File: config.mk
export PLATFORM = asap7
export DESIGN_NAME = tank_motion_ctrl
export DESIGN_NICKNAME = d
export VERILOG_FILES = /design/src/rtl/tank_motion_ctrl.sv
export SDC_FILE = /design/constraint.sdc
export NUM_CORES = 1
export LEC_CHECK = 0
export BUFFER_PORTS_ARGS = -buffer_cell BUFx2_ASAP7_75t_R
export CORE_MARGIN = 1
export CORE_UTILIZATION = 62
export CORNER = WC
export CTS_CLUSTER_SIZE = 12
export DETAILED_ROUTE_END_ITERATION = 6
export GPL_ROUTABILITY_DRIVEN = 0
export PLACE_DENSITY = 0.88
export SETUP_SLACK_MARGIN = 2.0
export SLEW_MARGIN = 0
export SYNTH_ARGS = -nofsm -noshare
export SYNTH_HDL_FRONTEND = slang
export SYNTH_SLANG_ARGS = --single-unit
File: constraint.sdc
# times in ps, capacitances in fF
create_clock -name Master_Clock_In -period 1145 [get_ports Master_Clock_In]
set_clock_uncertainty 5 [all_clocks]
set_input_delay 343.5 -clock Master_Clock_In [delete_from_list [all_inputs] [get_ports Master_Clock_In]]
set_output_delay 343.5 -clock Master_Clock_In [all_outputs]
set_load 2 [all_outputs]
File: src/rtl/tank_motion_ctrl.sv
// Frame-scheduled tank motion controller: debounces direction buttons once per frame,
// moves the sprite with wrap-around during blanking, and flags sprite pixels one clock late.
module tank_motion_ctrl #(
    parameter int PIXELS_HORIZ    = 640,
    parameter int PIXELS_VERT     = 480,
    parameter int SPRITE_W        = 60,
    parameter int SPRITE_H        = 60,
    parameter int X_INIT          = 290,
    parameter int Y_INIT          = 210,
    parameter int DEBOUNCE_FRAMES = 2,
    parameter int STEP            = 1
) (
    input  logic       Master_Clock_In,
    input  logic       Reset_N_In,
    input  logic       Disp_Ena_In,
    input  logic [9:0] Val_Col_In,
    input  logic [9:0] Val_Row_In,
    input  logic       Up,
    input  logic       Down,
    input  logic       Left,
    input  logic       Right,
    output logic [9:0] X_Pos_Out,
    output logic [9:0] Y_Pos_Out,
    output logic       Sprite_Hit_Out,
    output logic [5:0] Rom_X_Out,
    output logic [5:0] Rom_Y_Out,
    output logic       Frame_Tick_Out
);

    localparam int          X_MAX   = PIXELS_HORIZ - SPRITE_W;
    localparam int          Y_MAX   = PIXELS_VERT - SPRITE_H;
    localparam logic [3:0]  DB_CNT  = 4'(DEBOUNCE_FRAMES);
    localparam logic [10:0] STEP_11 = 11'(STEP);

    typedef enum logic [1:0] {IDLE, SAMPLE, UPDATE} state_t;

    state_t     state_reg;
    logic [9:0] x_reg, y_reg;
    logic [9:0] x_next, y_next;
    logic       last_px, last_px_reg, last_px_d_reg, frame_tick_reg;
    logic [3:0] btn, active;

    // Button index order: 0 Up, 1 Down, 2 Left, 3 Right
    assign btn = {Right, Left, Down, Up};

    genvar gi;
    generate
        for (gi = 0; gi < 4; gi++) begin : g_btn
            logic [3:0] cnt_reg;
            always_ff @(posedge Master_Clock_In or negedge Reset_N_In) begin
                if (!Reset_N_In)
                    cnt_reg <= '0;
                else if (state_reg == SAMPLE)
                    cnt_reg <= !btn[gi] ? 4'd0 : (cnt_reg == DB_CNT) ? DB_CNT : cnt_reg + 4'd1;
            end
            assign active[gi] = (cnt_reg == DB_CNT);
        end
    endgenerate

    // Frame tick: rising edge of the registered last-pixel flag, so a pixel that
    // lasts several clocks still yields a single pulse.
    assign last_px = Disp_Ena_In && (Val_Col_In == 10'(PIXELS_HORIZ - 1))
                                 && (Val_Row_In == 10'(PIXELS_VERT - 1));

    always_ff @(posedge Master_Clock_In or negedge Reset_N_In) begin
        if (!Reset_N_In) begin
            last_px_reg    <= 1'b0;
            last_px_d_reg  <= 1'b0;
            frame_tick_reg <= 1'b0;
        end else begin
            last_px_reg    <= last_px;
            last_px_d_reg  <= last_px_reg;
            frame_tick_reg <= last_px_reg && !last_px_d_reg;
        end
    end

    logic [10:0] x_sum, y_sum;
    assign x_sum = {1'b0, x_reg} + STEP_11;
    assign y_sum = {1'b0, y_reg} + STEP_11;

    always_comb begin
        x_next = x_reg;
        y_next = y_reg;
        if (active[2] && !active[3])
            x_next = ({1'b0, x_reg} < STEP_11) ? 10'(X_MAX) : x_reg - 10'(STEP);
        else if (active[3] && !active[2])
            x_next = (x_sum > 11'(X_MAX)) ? 10'd0 : x_sum[9:0];
        if (active[0] && !active[1])
            y_next = ({1'b0, y_reg} < STEP_11) ? 10'(Y_MAX) : y_reg - 10'(STEP);
        else if (active[1] && !active[0])
            y_next = (y_sum > 11'(Y_MAX)) ? 10'd0 : y_sum[9:0];
    end

    always_ff @(posedge Master_Clock_In or negedge Reset_N_In) begin
        if (!Reset_N_In) begin
            state_reg <= IDLE;
            x_reg     <= 10'(X_INIT);
            y_reg     <= 10'(Y_INIT);
        end else begin
            case (state_reg)
                IDLE:    if (frame_tick_reg) state_reg <= SAMPLE;
                SAMPLE:  state_reg <= UPDATE;
                UPDATE: begin
                    x_reg     <= x_next;
                    y_reg     <= y_next;
                    state_reg <= IDLE;
                end
                default: state_reg <= IDLE;
            endcase
        end
    end

    logic hit;
    assign hit = Disp_Ena_In
              && ({1'b0, Val_Col_In} >= {1'b0, x_reg})
              && ({1'b0, Val_Col_In} <= {1'b0, x_reg} + 11'(SPRITE_W - 1))
              && ({1'b0, Val_Row_In} >= {1'b0, y_reg})
              && ({1'b0, Val_Row_In} <= {1'b0, y_reg} + 11'(SPRITE_H - 1));

    // Only the low 6 bits of the local offset are needed; they equal the low bits of the full difference.
    always_ff @(posedge Master_Clock_In or negedge Reset_N_In) begin
        if (!Reset_N_In) begin
            Sprite_Hit_Out <= 1'b0;
            Rom_X_Out      <= '0;
            Rom_Y_Out      <= '0;
        end else begin
            Sprite_Hit_Out <= hit;
            Rom_X_Out      <= hit ? (Val_Col_In[5:0] - x_reg[5:0]) : 6'd0;
            Rom_Y_Out      <= hit ? (Val_Row_In[5:0] - y_reg[5:0]) : 6'd0;
        end
    end

    assign X_Pos_Out      = x_reg;
    assign Y_Pos_Out      = y_reg;
    assign Frame_Tick_Out = frame_tick_reg;

endmodule
# Yosys cells after proc, flatten, opt, wreduce, memory -nomap -nowiden
# Cells that the tools add are included.
# W data, S select, Z words.
# op_classes
reduce_logical	21
n_lt_le_gt_ge	8
eq_ne	9
n_addsub	12
mux	20
# ops
op	count
$mux W10	8
$mux W4	8
$add A10 B1 Y11 const B	2
$add A10 B6 Y11 const B	2
$le A10 B11 Y1	2
$ge A10 B10 Y1	2
$lt A10 B1 Y1 const B	2
$sub A10 B1 Y10 const B	2
$add A4 B1 Y4 const B	4
$eq A4 B2 Y1 const B	4
$mux W6	2
$sub A6 B6 Y6	2
$gt A11 B10 Y1 const B	1
$gt A11 B9 Y1 const B	1
$logic_and A1 B1 Y1	11
$eq A10 B10 Y1 const B	1
$eq A10 B9 Y1 const B	1
$logic_not A1 Y1	5
$pmux W2 S2	1
$reduce_and A2 Y1	2
$reduce_bool A2 Y1	2
$eq A2 B1 Y1 const B	1
$eq A2 B2 Y1 const B	1
$logic_not A2 Y1	1
2 further kinds	2
# word_totals
inputBits	27
ff_bits	54
elab_cells	83

# Depth between registers and ports, before layout
# Gate-level depths: netlist of the first run.
# logic_depth
word_depth	6
mapped_depth	14

# Worst setup path before layout of the first run
# OpenSTA, ideal clock, no wires.
# synth_path
path_kind	input-to-reg
from	input Val_Row_In[0]
to	register Rom_X_Out[0]
cell_stages	14
t_arrival_ps	854.6
setup_slack_ps	274.8
cell_sequence	OR2x2 -> BUFx2 -> MAJx2 -> MAJx2 -> INVx1 -> FAx1 -> MAJx2 -> AND2x2 -> OA222x2 -> OAI21x1 -> AOI21x1 -> OA221x2 -> OA211x2 -> BUFx6f
# synth_between
elab_chain_len	4
word_cells_on_any_way	5
cone_classes	2 x order compare; 1 x mux; 2 x reduce/logical
# synth_rtl
item	line_no	source
start: declaration	17	input logic [9:0] Val_Row_In,
$ge A10 B10 Y1	117	&& ({1'b0, Val_Row_In} >= {1'b0, y_reg})
$logic_and A1 B1 Y1	117	
$logic_and A1 B1 Y1 (*)	118	&& ({1'b0, Val_Row_In} <= {1'b0, y_reg} + 11'(SPRITE_H - 1));
$mux W6 (*)	128	Rom_X_Out <= hit ? (Val_Col_In[5:0] - x_reg[5:0]) : 6'd0;
end signal: assignment	128	
end: declaration	25	output logic [5:0] Rom_X_Out,
# Every way passes the cells marked *; elsewhere a longest branch is shown, timed or not.
# A chain may end at the register's enable or synchronous reset.

# Worst setup path in the final report of the first run
# Same ends and word-level chain as after synthesis.

==> results.yml, run 1 <==
global_routing:
  grt-ovfl-total: 0
  grt_max_degree: 35
  grt_use_m3: 0.2181
  use_m2: 0.2441
  grt_first_pass_wirelength_mm: 2.307
  top_usage_layer: "M2"
  use_m4: 0.02405
  grt_pass1_vias: 4989
  grt_usage: 0.1036
detailed_routing:
  drtPass1Iterations: 4
  ant_nets: 0
  routedWlPerCell_um: 1.951
  drt_iter0_drc: 222
  drc: 0
  vias: 5688
  drt_wl_total_mm: 1.422
  avgViaCountPerCell: 7.802
logic_synthesis:
  synth_adder_area_share: 0.03873
  yosys_most_used_dff: "DFFASRHQNx1"
  synth_cells: 578
  avgSynthCellArea_um2: 0.1251
  ys_types: 48
  netlist_area_um2: 72.29
  synth_comb_area_leader: "compound AO/OA/AOI/OAI gates"
  synth_xor_area_frac: 0.05990
  yosysSeqAreaShare: 0.2832
  synthSimpleGateAreaFrac: 0.2261
  yosys_warnings: 1
  synth-async-reset-ratio: 1.000
  synth_compound_area_frac: 0.2906
  ys_seq_elements: 54
die:
  die_h_um: 12.80
  die_w_um: 12.80
  core_area_um2: 113.2
  rows: 39
  start_util: 0.6388
  ios: 61
  die_area_um2: 163.8
clock_tree:
  cts.repair.resized: 0
  cts_hold_buffers: 0
  cts_buffers: 5
  cts_root_buf: "BUFx4"
  clk_pin_slew_worst_paths_ps: 41
  cts.sinks: 54
  postCtsSetupBuffers: 0
  htreeDepth: 2
  cts_buffer_depth: 2
  clk_latency_ps: 87
  cts_tree: "built"
timing:
  layout_min_cycle_time_ps: 825.1
  fmax_ghz: 1.212
  drv_slew: 0
  worst_pin_slew_ps: 210.0
  relSlewSlack: 0.3436
  timing.final.crit_share: 0.7206
  grt_setup_unrepaired: "no"
  setup-violations-final: 0
  hold_violations: 0
  tns_ps: 0
run_status:
  status: "finished, final reports clean"
place:
  dpl.hpwl_mm: 1.084
  portBuffers: 60
  dp.cells: 721
critical_path:
  start_kind: "input port"
  criticalPathCategory: "in -> reg"
  r2r_slack_ps: 429
  critPathRequiredTime_ps: 1217
  crit_arrival_ps: 897
  end_kind: "register"
  crit_path_max_fanout: 13
power:
  p_per_area_nw_per_um2: 776.4
  peakVddDrop_mv: 0.6442
  p_leak_nw: 930.8
finish:
  finalNonFillerCells: 729
  drive_gt1_frac: 0.3257
  synthToLayoutAreaGrowth_pct: 8.471
  antenna_cells: 0
  largest_reg_flops: 16
  layout.nets: 683
  fillers: 603
  fin_util: 0.6930
hold_path:
  hp-class: "reg -> reg"
flow_run:
  cap_viol_max_count: 0
==> stage by stage <==
| step | hold slack (ps) | instance area [um2] | setup WS (ps) | power (mW) |
|---|---|---|---|---|
| detailed placement | 69.49 | 77.45 | 231.6 | 0.03652 |
| finish | 67.66 | 78.41 | 319.9 | 0.06088 |
| global route | 71.33 | 78.41 | 313.9 | 0.06280 |
| floorplan | 64.94 | 74.61 | 274.8 | 0.03288 |
| global placement | 68.02 | 77.45 | 238.2 | 0.03635 |
| CTS | 68.62 | 78.41 | 323.1 | 0.06101 |
==> cells in the mapped netlist (3+ instances only) <==
library cell  number  area, um2
MAJx2             12      1.575
NAND2x1           27      2.362
OR2x2             11     0.9623
AND2x2            17      1.487
INVx2              6     0.3499
AOI211x1           3     0.5249
AO22x1             7     0.9185
INVx1             68      2.974
OR3x1             24      2.100
FAx1               6      1.225
AND3x4             7      1.429
AND3x2             4     0.4082
OA21x2            26      2.654
XOR2x2             5     0.8019
AND5x1             3     0.3499
XNOR2x2           22      3.528
NOR2x1            14      1.225
OA211x2           21      2.449
OAI21x1           14      1.633
OR4x1              9     0.9185
AO21x1            66      5.774
BUFx2             39      2.843
AO221x1           13      1.895
DFFASRHQNx1       54      20.47
AND4x1            23      2.347
AOI21x1            6     0.6998
AND3x1            23      2.012
BUFx3              6     0.5249
AO32x1            17      1.983
==> final timing paths <==
| kind | from | cells after the start | end |
|---|---|---|---|
| min in group asynchronous | Reset_N_In | 1 | Y_Pos_Out[8] |
| worst max register to register | X_Pos_Out[1] | 10 | Rom_X_Out[0] |
| worst max-delay path | Val_Row_In[0] | 13 | Rom_X_Out[0] |
| max in group asynchronous | Reset_N_In | 2 | X_Pos_Out[1] |
| worst min-delay path | last_px_reg | 1 | last_px_d_reg |
| worst min register to register | last_px_reg | 1 | last_px_d_reg |
==> report_power, final <==
group | switching, mW | internal [mW] | total, mW
Clock | 0.0131 | 0.0120 | 0.0251
Sequential | 0.00000218 | 0.0243 | 0.0244
Combinational | 0.00609 | 0.00448 | 0.0114
==> critical path, cell delays in order <==
cell and delay, ps:
BUFx2 34, OR2x2 48, MAJx2 47, MAJx2 43
INVx1 20, FAx1 43, MAJx2 57, AND2x2 31
OA222x2 46, OAI21x1 21, AOI21x1 18, OA221x2 71
OA211x2 75
==> cell type report <==
type | instances | area, um2 | area share
multi-input combinational | 399 | 44.48 | 0.5673
clock buffer | 8 | 0.9623 | 0.01227
timing repair buffer | 61 | 4.461 | 0.05690
inverter | 75 | 3.397 | 0.04332
sequential | 54 | 20.47 | 0.2611
tap | 78 | 2.274 | 0.02901
tie | 54 | 2.362 | 0.03012
==> placed cells by master (no fill, tap or decap), types with 3 or more instances in the layout <==
| master | n |
|---|---|
| BUFx4 | 5 |
| NAND2x1 | 27 |
| AO221x1 | 13 |
| XOR2x2 | 5 |
| XNOR2x2 | 22 |
| AND4x1 | 23 |
| NOR2x1 | 14 |
| OR3x1 | 24 |
| AO22x1 | 7 |
| AND3x1 | 23 |
| OR4x1 | 9 |
| BUFx2 | 61 |
| AND3x2 | 4 |
| OA21x2 | 26 |
| AND2x2 | 17 |
| AND3x4 | 7 |
| MAJx2 | 12 |
| OA211x2 | 21 |
| OAI21x1 | 14 |
| AO32x1 | 17 |
| AOI211x1 | 3 |
| INVx1 | 68 |
| AOI21x1 | 6 |
| AO21x1 | 66 |
| AND5x1 | 3 |
| OR2x2 | 11 |
| FAx1 | 6 |
| INVx2 | 6 |
| TIEHIx1 | 54 |
| DFFASRHQNx1 | 54 |
==> per-layer routing <==
metal / share of wire / wire [um]
M2: 0.34 / 486
M3: 0.52 / 736
M4: 0.12 / 169
M5: 0.020 / 29
M6: 0 / 0
M7: 0 / 0
==> kinds of logic after synthesis <==
| kind of cell | Yosys count |
|---|---|
| and+or+nand+nor | 167 |
| DFF | 54 |
| xor gates and xnor gates | 27 |
| AOI/OAI and AO/OA | 187 |
| buffers and inverters | 124 |
| adders and majority gates | 18 |
| other | 1 |
No activity file was read; power rests on OpenSTA's default activity.
==> inputs of run 2 (changes only) <==
--- a/config.mk
+++ b/config.mk
@@ -7,12 +7,12 @@
 export LEC_CHECK = 0
 export BUFFER_PORTS_ARGS = -buffer_cell BUFx2_ASAP7_75t_R
 export CORE_MARGIN = 1
-export CORE_UTILIZATION = 62
+export CORE_UTILIZATION = 54
 export CORNER = WC
 export CTS_CLUSTER_SIZE = 12
 export DETAILED_ROUTE_END_ITERATION = 6
 export GPL_ROUTABILITY_DRIVEN = 0
-export PLACE_DENSITY = 0.88
+export PLACE_DENSITY = 0.82
 export SETUP_SLACK_MARGIN = 2.0
 export SLEW_MARGIN = 0
 export SYNTH_ARGS = -nofsm -noshare
==> constraint.sdc (replaced) <==
# times in ps, capacitances in fF
create_clock -name Master_Clock_In -period 701 [get_ports Master_Clock_In]
set_clock_uncertainty 5 [all_clocks]
set_input_delay 210.3 -clock Master_Clock_In [delete_from_list [all_inputs] [get_ports Master_Clock_In]]
set_output_delay 210.3 -clock Master_Clock_In [all_outputs]
set_load 2 [all_outputs]
==> run 2 against run 1 <==
Combinational power up 68%. First-iteration DRC count fell by 6.3%. Hold slack got worse by 7.1 ps. Cell count up 5.2%. Via count is 2.9% higher. Core utilization fell by 7.1 points. Final area rose by 3.4%. Critical path type is now reg -> reg. Largest power group is now registers. Highest routed layer unchanged.
==> results.yml, run 2 (synthesized netlist as in run 1, its figures left out) <==
clock_tree:
  cts_root_buf: "BUFx4"
  htreeDepth: 2
  cts.repair.resized: 0
  cts_buffers: 5
  cts.sinks: 54
  postCtsSetupBuffers: 0
  clk_pin_slew_worst_paths_ps: 48
  cts_buffer_depth: 2
  cts_tree: "built"
  cts_hold_buffers: 0
  clk_latency_ps: 90
detailed_routing:
  m2Wirelength_um: 525
  drtPass1Iterations: 3
  dr.max_layer_used: "M5"
  wl_m3_um: 781
  routedWlPerCell_um: 1.974
  avgViaCountPerCell: 7.632
  drc: 0
  drt_iter0_drc: 208
  drt_wl_total_mm: 1.514
  dr_wl_m4_um: 176
  vias: 5854
  ant_nets: 0
power:
  power_mw: 0.09525
  p_per_area_nw_per_um2: 1174
  p_leak_nw: 991.0
  peakVddDrop_mv: 0.7436
die:
  core_area_um2: 130.4
  die_h_um: 13.57
  rows: 42
  start_util: 0.5542
  die_w_um: 13.57
  ios: 61
  die_area_um2: 184.1
critical_path:
  crit_top_cell: "MAJx2"
  criticalPathCategory: "reg -> reg"
  end_kind: "register"
  crit_path_max_fanout: 7
  r2r_slack_ps: 26
  crit_arrival_ps: 755
  critPathRequiredTime_ps: 782
  cp_slowest_cell: "DFFASRHQNx1"
  crit_chain: "INVx1, FAx1, MAJx2, MAJx2, MAJx2, AO21x1, OA211x2, OA21x2, MAJx2, BUFx6f, AND3x4"
  start_kind: "register"
  cpPeakStageDelay_ps: 130
timing:
  grt_setup_unrepaired: "no"
  relSlewSlack: 0.4508
  drv_slew: 0
  layout_min_cycle_time_ps: 674.7
  fin_ws_ps: 26.35
  hold_violations: 0
  worst_pin_slew_ps: 175.7
  setup-violations-final: 0
  timing.final.crit_share: 0.9624
  fmax_ghz: 1.482
finish:
  antenna_cells: 0
  layout_common_cells: "86 x BUFx2, 67 x INVx1, 66 x AO21x1"
  finalNonFillerCells: 767
  synthToLayoutAreaGrowth_pct: 12.20
  layout.nets: 715
  drive_gt1_frac: 0.3587
  layout_commonest_cell: "BUFx2"
  largest_reg_flops: 16
  fillers: 685
place:
  dpl.hpwl_mm: 1.170
  pre_cts_ws_ps: -26.05
  portBuffers: 60
  dp.cells: 759
hold_path:
  hp-class: "reg -> reg"
global_routing:
  grt_usage: 0.1009
  grt-ovfl-total: 0
  grt_first_pass_wirelength_mm: 2.447
  grt_pass1_vias: 5236
  grt_max_degree: 33
run_status:
  status: "finished, final reports clean"
flow_run:
  cap_viol_max_count: 0
-- run 2: changes by cell type in the layout (fill, tap and decap cells not counted), sizes merged --
| cell | change |
|---|---|
| INV | +3 |
| BUF | +29 |
-- run 2: final timing paths --
path,cells past startpoint,end,start
setup / recovery,11,Rom_Y_Out[2],X_Pos_Out[1]
min in group asynchronous,1,Y_Pos_Out[9],Reset_N_In
max in group asynchronous,2,state_reg[0],Reset_N_In
setup reg to reg,11,Rom_Y_Out[2],X_Pos_Out[1]
hold reg to reg,1,last_px_d_reg,last_px_reg
hold / removal,1,last_px_d_reg,last_px_reg
-- run 2: routing by layer --
| metal | GRT usage | up-vias |
|---|---|---|
| M3 | 0.2147 | 372 |
| M6 | 0 | 0 |
| M1 | - | 2199 |
| M4 | 0.02769 | 39 |
| M5 | 0.01906 | 0 |
| M7 | 0 | - |
| M2 | 0.2283 | 3244 |
-- run 2: report_power, final --
group	leakage, nW	internal (mW)	switching [mW]
Combinational	877	0.00788	0.0103
Clock	12.1	0.0119	0.0245
Sequential	102	0.0397	0.00000369
-- run 2: through the flow --
step                utilization  setup TNS, ps  instance area (um2)  hold WS (ps)
global placement         0.6160         -183.9                80.35         68.89
CTS                      0.6218              0                81.11         60.86
global route             0.6218              0                81.11         64.32
detailed placement       0.6160         -256.3                80.35         67.36
finish                   0.6218              0                81.11         60.53
floorplan                     -         -164.3                74.75         64.94
-- run 2: worst max-delay path: cells and delay by family (launching register included) --
kind,cells,cell delay (ps)
compound gates,3,124
fa+ha+maj,5,264
buf+inv,2,107
flops,1,130
simple gates,1,38
-- run 2: layout make-up --
class                      instances  area [um2]  share of cell area
clock buffer                       5      0.5103            0.006292
clock inverter                     3      0.2479            0.003056
tap                               84       2.449             0.03020
sequential                        54       20.47              0.2524
inverter                          75       3.412             0.04206
multi-input combinational        399       44.54              0.5492
timing repair buffer              93       7.115             0.08772
tie                               54       2.362             0.02912
==> inputs of run 3 (changes only) <==
--- a/config.mk
+++ b/config.mk
@@ -6,6 +6,7 @@
 export NUM_CORES = 1
 export LEC_CHECK = 0
 export BUFFER_PORTS_ARGS = -buffer_cell BUFx2_ASAP7_75t_R
+export CORE_ASPECT_RATIO = 0.8
 export CORE_MARGIN = 1
 export CORE_UTILIZATION = 54
 export CORNER = WC
==> run 3 against run 2 <==
Power rose by 6.0%. Non-clock buffer count rose by 5. Sequential power barely moved. Combinational power barely moved. Maximum frequency rose by 6.3%. Die area rose by 0.15%. First-iteration DRC count down 9.1%. Routed wire length decreased by 1.6%. Global-route usage is 0.19 points lower. Register-to-register slack improved by 40 ps. Highest routed layer unchanged.
==> results.yml, run 3 (synthesized netlist as in run 1, its figures left out) <==
run_status:
  status: "finished, final reports clean"
critical_path:
  worstReg2RegStart: "X_Pos_Out[1]"
  end_kind: "register"
  criticalPathCategory: "reg -> reg"
  cp_slowest_cell: "DFFASRHQNx1"
  crit_arrival_ps: 716
  crit_top_cell: "MAJx2"
  setup.worst_path.end: "Rom_X_Out[1]"
  critPathBufInv: 2
  crit_path_max_fanout: 6
  rr_endpoint: "Rom_X_Out[1]"
  critPathRequiredTime_ps: 783
  r2r_slack_ps: 67
  start_kind: "register"
  crit_path_start: "X_Pos_Out[1]"
  cpPeakStageDelay_ps: 117
  crit_chain: "INVx1, FAx1, MAJx2, MAJx2, MAJx2, AO21x1, OA211x2, OA21x2, MAJx2, BUFx6f, AND3x4"
  reg2reg_depth: 11
  crit_cells: 11
  critPathTopFamily: "adder cells"
timing:
  drv_slew: 0
  grt_setup_unrepaired: "no"
  timing.final.crit_share: 0.9050
  fin_ws_ps: 66.60
  setup-violations-final: 0
  worst_pin_slew_ps: 178.4
  relSlewSlack: 0.4424
  fmax_ghz: 1.576
  layout_min_cycle_time_ps: 634.4
  worst_hold_slack_ps: 61.61
  hold_violations: 0
die:
  die_w_um: 14.94
  die_h_um: 12.35
  core_area_um2: 132.4
  ios: 61
  rows: 38
  die_area_um2: 184.4
  start_util: 0.5459
detailed_routing:
  avgViaCountPerCell: 7.711
  drt_wl_total_mm: 1.490
  m2Wirelength_um: 515
  dr_wl_m4_um: 185
  drtPass1Iterations: 4
  drc: 0
  wl_m3_um: 747
  vias: 5891
  routedWlPerCell_um: 1.950
  ant_nets: 0
  drt_iter0_drc: 189
finish:
  multi_input_area_um2: 44.54
  layout_common_cells: "93 x BUFx2, 67 x INVx1, 66 x AO21x1"
  fin_util: 0.6145
  regArea_um2: 20.47
  largest_reg_flops: 16
  antenna_cells: 0
  synthToLayoutAreaGrowth_pct: 12.57
  fillers: 669
  drive_gt1_frac: 0.3634
  layout_commonest_cell: "BUFx2"
  layout.nets: 720
clock_tree:
  cts_buffers: 5
  cts.sinks: 54
  cts_tree: "built"
  clk_latency_ps: 88
  cts_root_buf: "BUFx4"
  clk_pin_slew_worst_paths_ps: 43
  htreeDepth: 2
  cts_buffer_depth: 2
hold_path:
  hold_depth: 1
  hp-class: "reg -> reg"
power:
  p_per_area_nw_per_um2: 1240
  peakVddDrop_mv: 0.6109
  p_leak_nw: 999.0
global_routing:
  grt_max_degree: 37
  grt_first_pass_wirelength_mm: 2.423
  grt_pass1_vias: 5270
  grt-ovfl-total: 0
  grt_usage: 0.09903
flow_run:
  cap_viol_max_count: 0
place:
  pre_cts_ws_ps: -24.89
  dpl.hpwl_mm: 1.147
  portBuffers: 60
## run 3: cell types whose count changed in the layout (fill, tap and decap cells not counted), sizes merged
cell	previous run	this run
BUF	98	106
INV	78	75
## run 3: timing repair
| item | CTS | global route |
|---|---|---|
| setup endpoints to repair | 0 | 1 |
| hold buffers | 0 | 0 |
| gates resized for setup | 0 | 0 |
| endpoints found under the hold margin | 0 | 0 |
| setup buffers | 0 | 2 |
## run 3: report_power, final
group	internal (mW)	switching (mW)
logic	0.00798	0.0101
clock network	0.0196	0.0225
registers	0.0397	0.00000356
total	0.0673	0.0326
## run 3: cell type report
class                      count  area share
tap                           76     0.02724
inverter                      75     0.04193
tie                           54     0.02903
clock buffer                   8     0.01183
sequential                    54      0.2516
timing repair buffer          98     0.09102
multi-input combinational    399      0.5474
## run 3: per-layer routing
layer	up-vias	share of wire	global-route usage
M2	3146	0.35	0.2245
M4	48	0.12	0.02650
M7	-	0	0
M1	2208	-	-
M6	0	0	0
M3	489	0.50	0.2041
M5	0	0.028	0.02740
## run 3: how the worst min path moves through the flow
stage          slack (ps)        start       endpoint
4_1_cts                63  last_px_reg  last_px_d_reg
3_5_place_dp           68  last_px_reg  last_px_d_reg
2_1_floorplan          65  last_px_reg  last_px_d_reg
3_3_place_gp           66  last_px_reg  last_px_d_reg
6_report               62  last_px_reg  last_px_d_reg
5_1_grt                64  last_px_reg  last_px_d_reg
## run 3: through the flow
step / std cells / cell area, um2 / TNS [ps] / total power [mW]
final: 764 / 81.37 / 0 / 0.1009
after global routing: 764 / 81.37 / 0 / 0.1049
after CTS: 762 / 81.23 / 0 / 0.1016
after detailed placement: 754 / 80.26 / -244.8 / 0.05999
after global placement: 754 / 80.26 / -166.1 / 0.05972
after floorplan: 631 / 74.75 / -164.3 / 0.05312
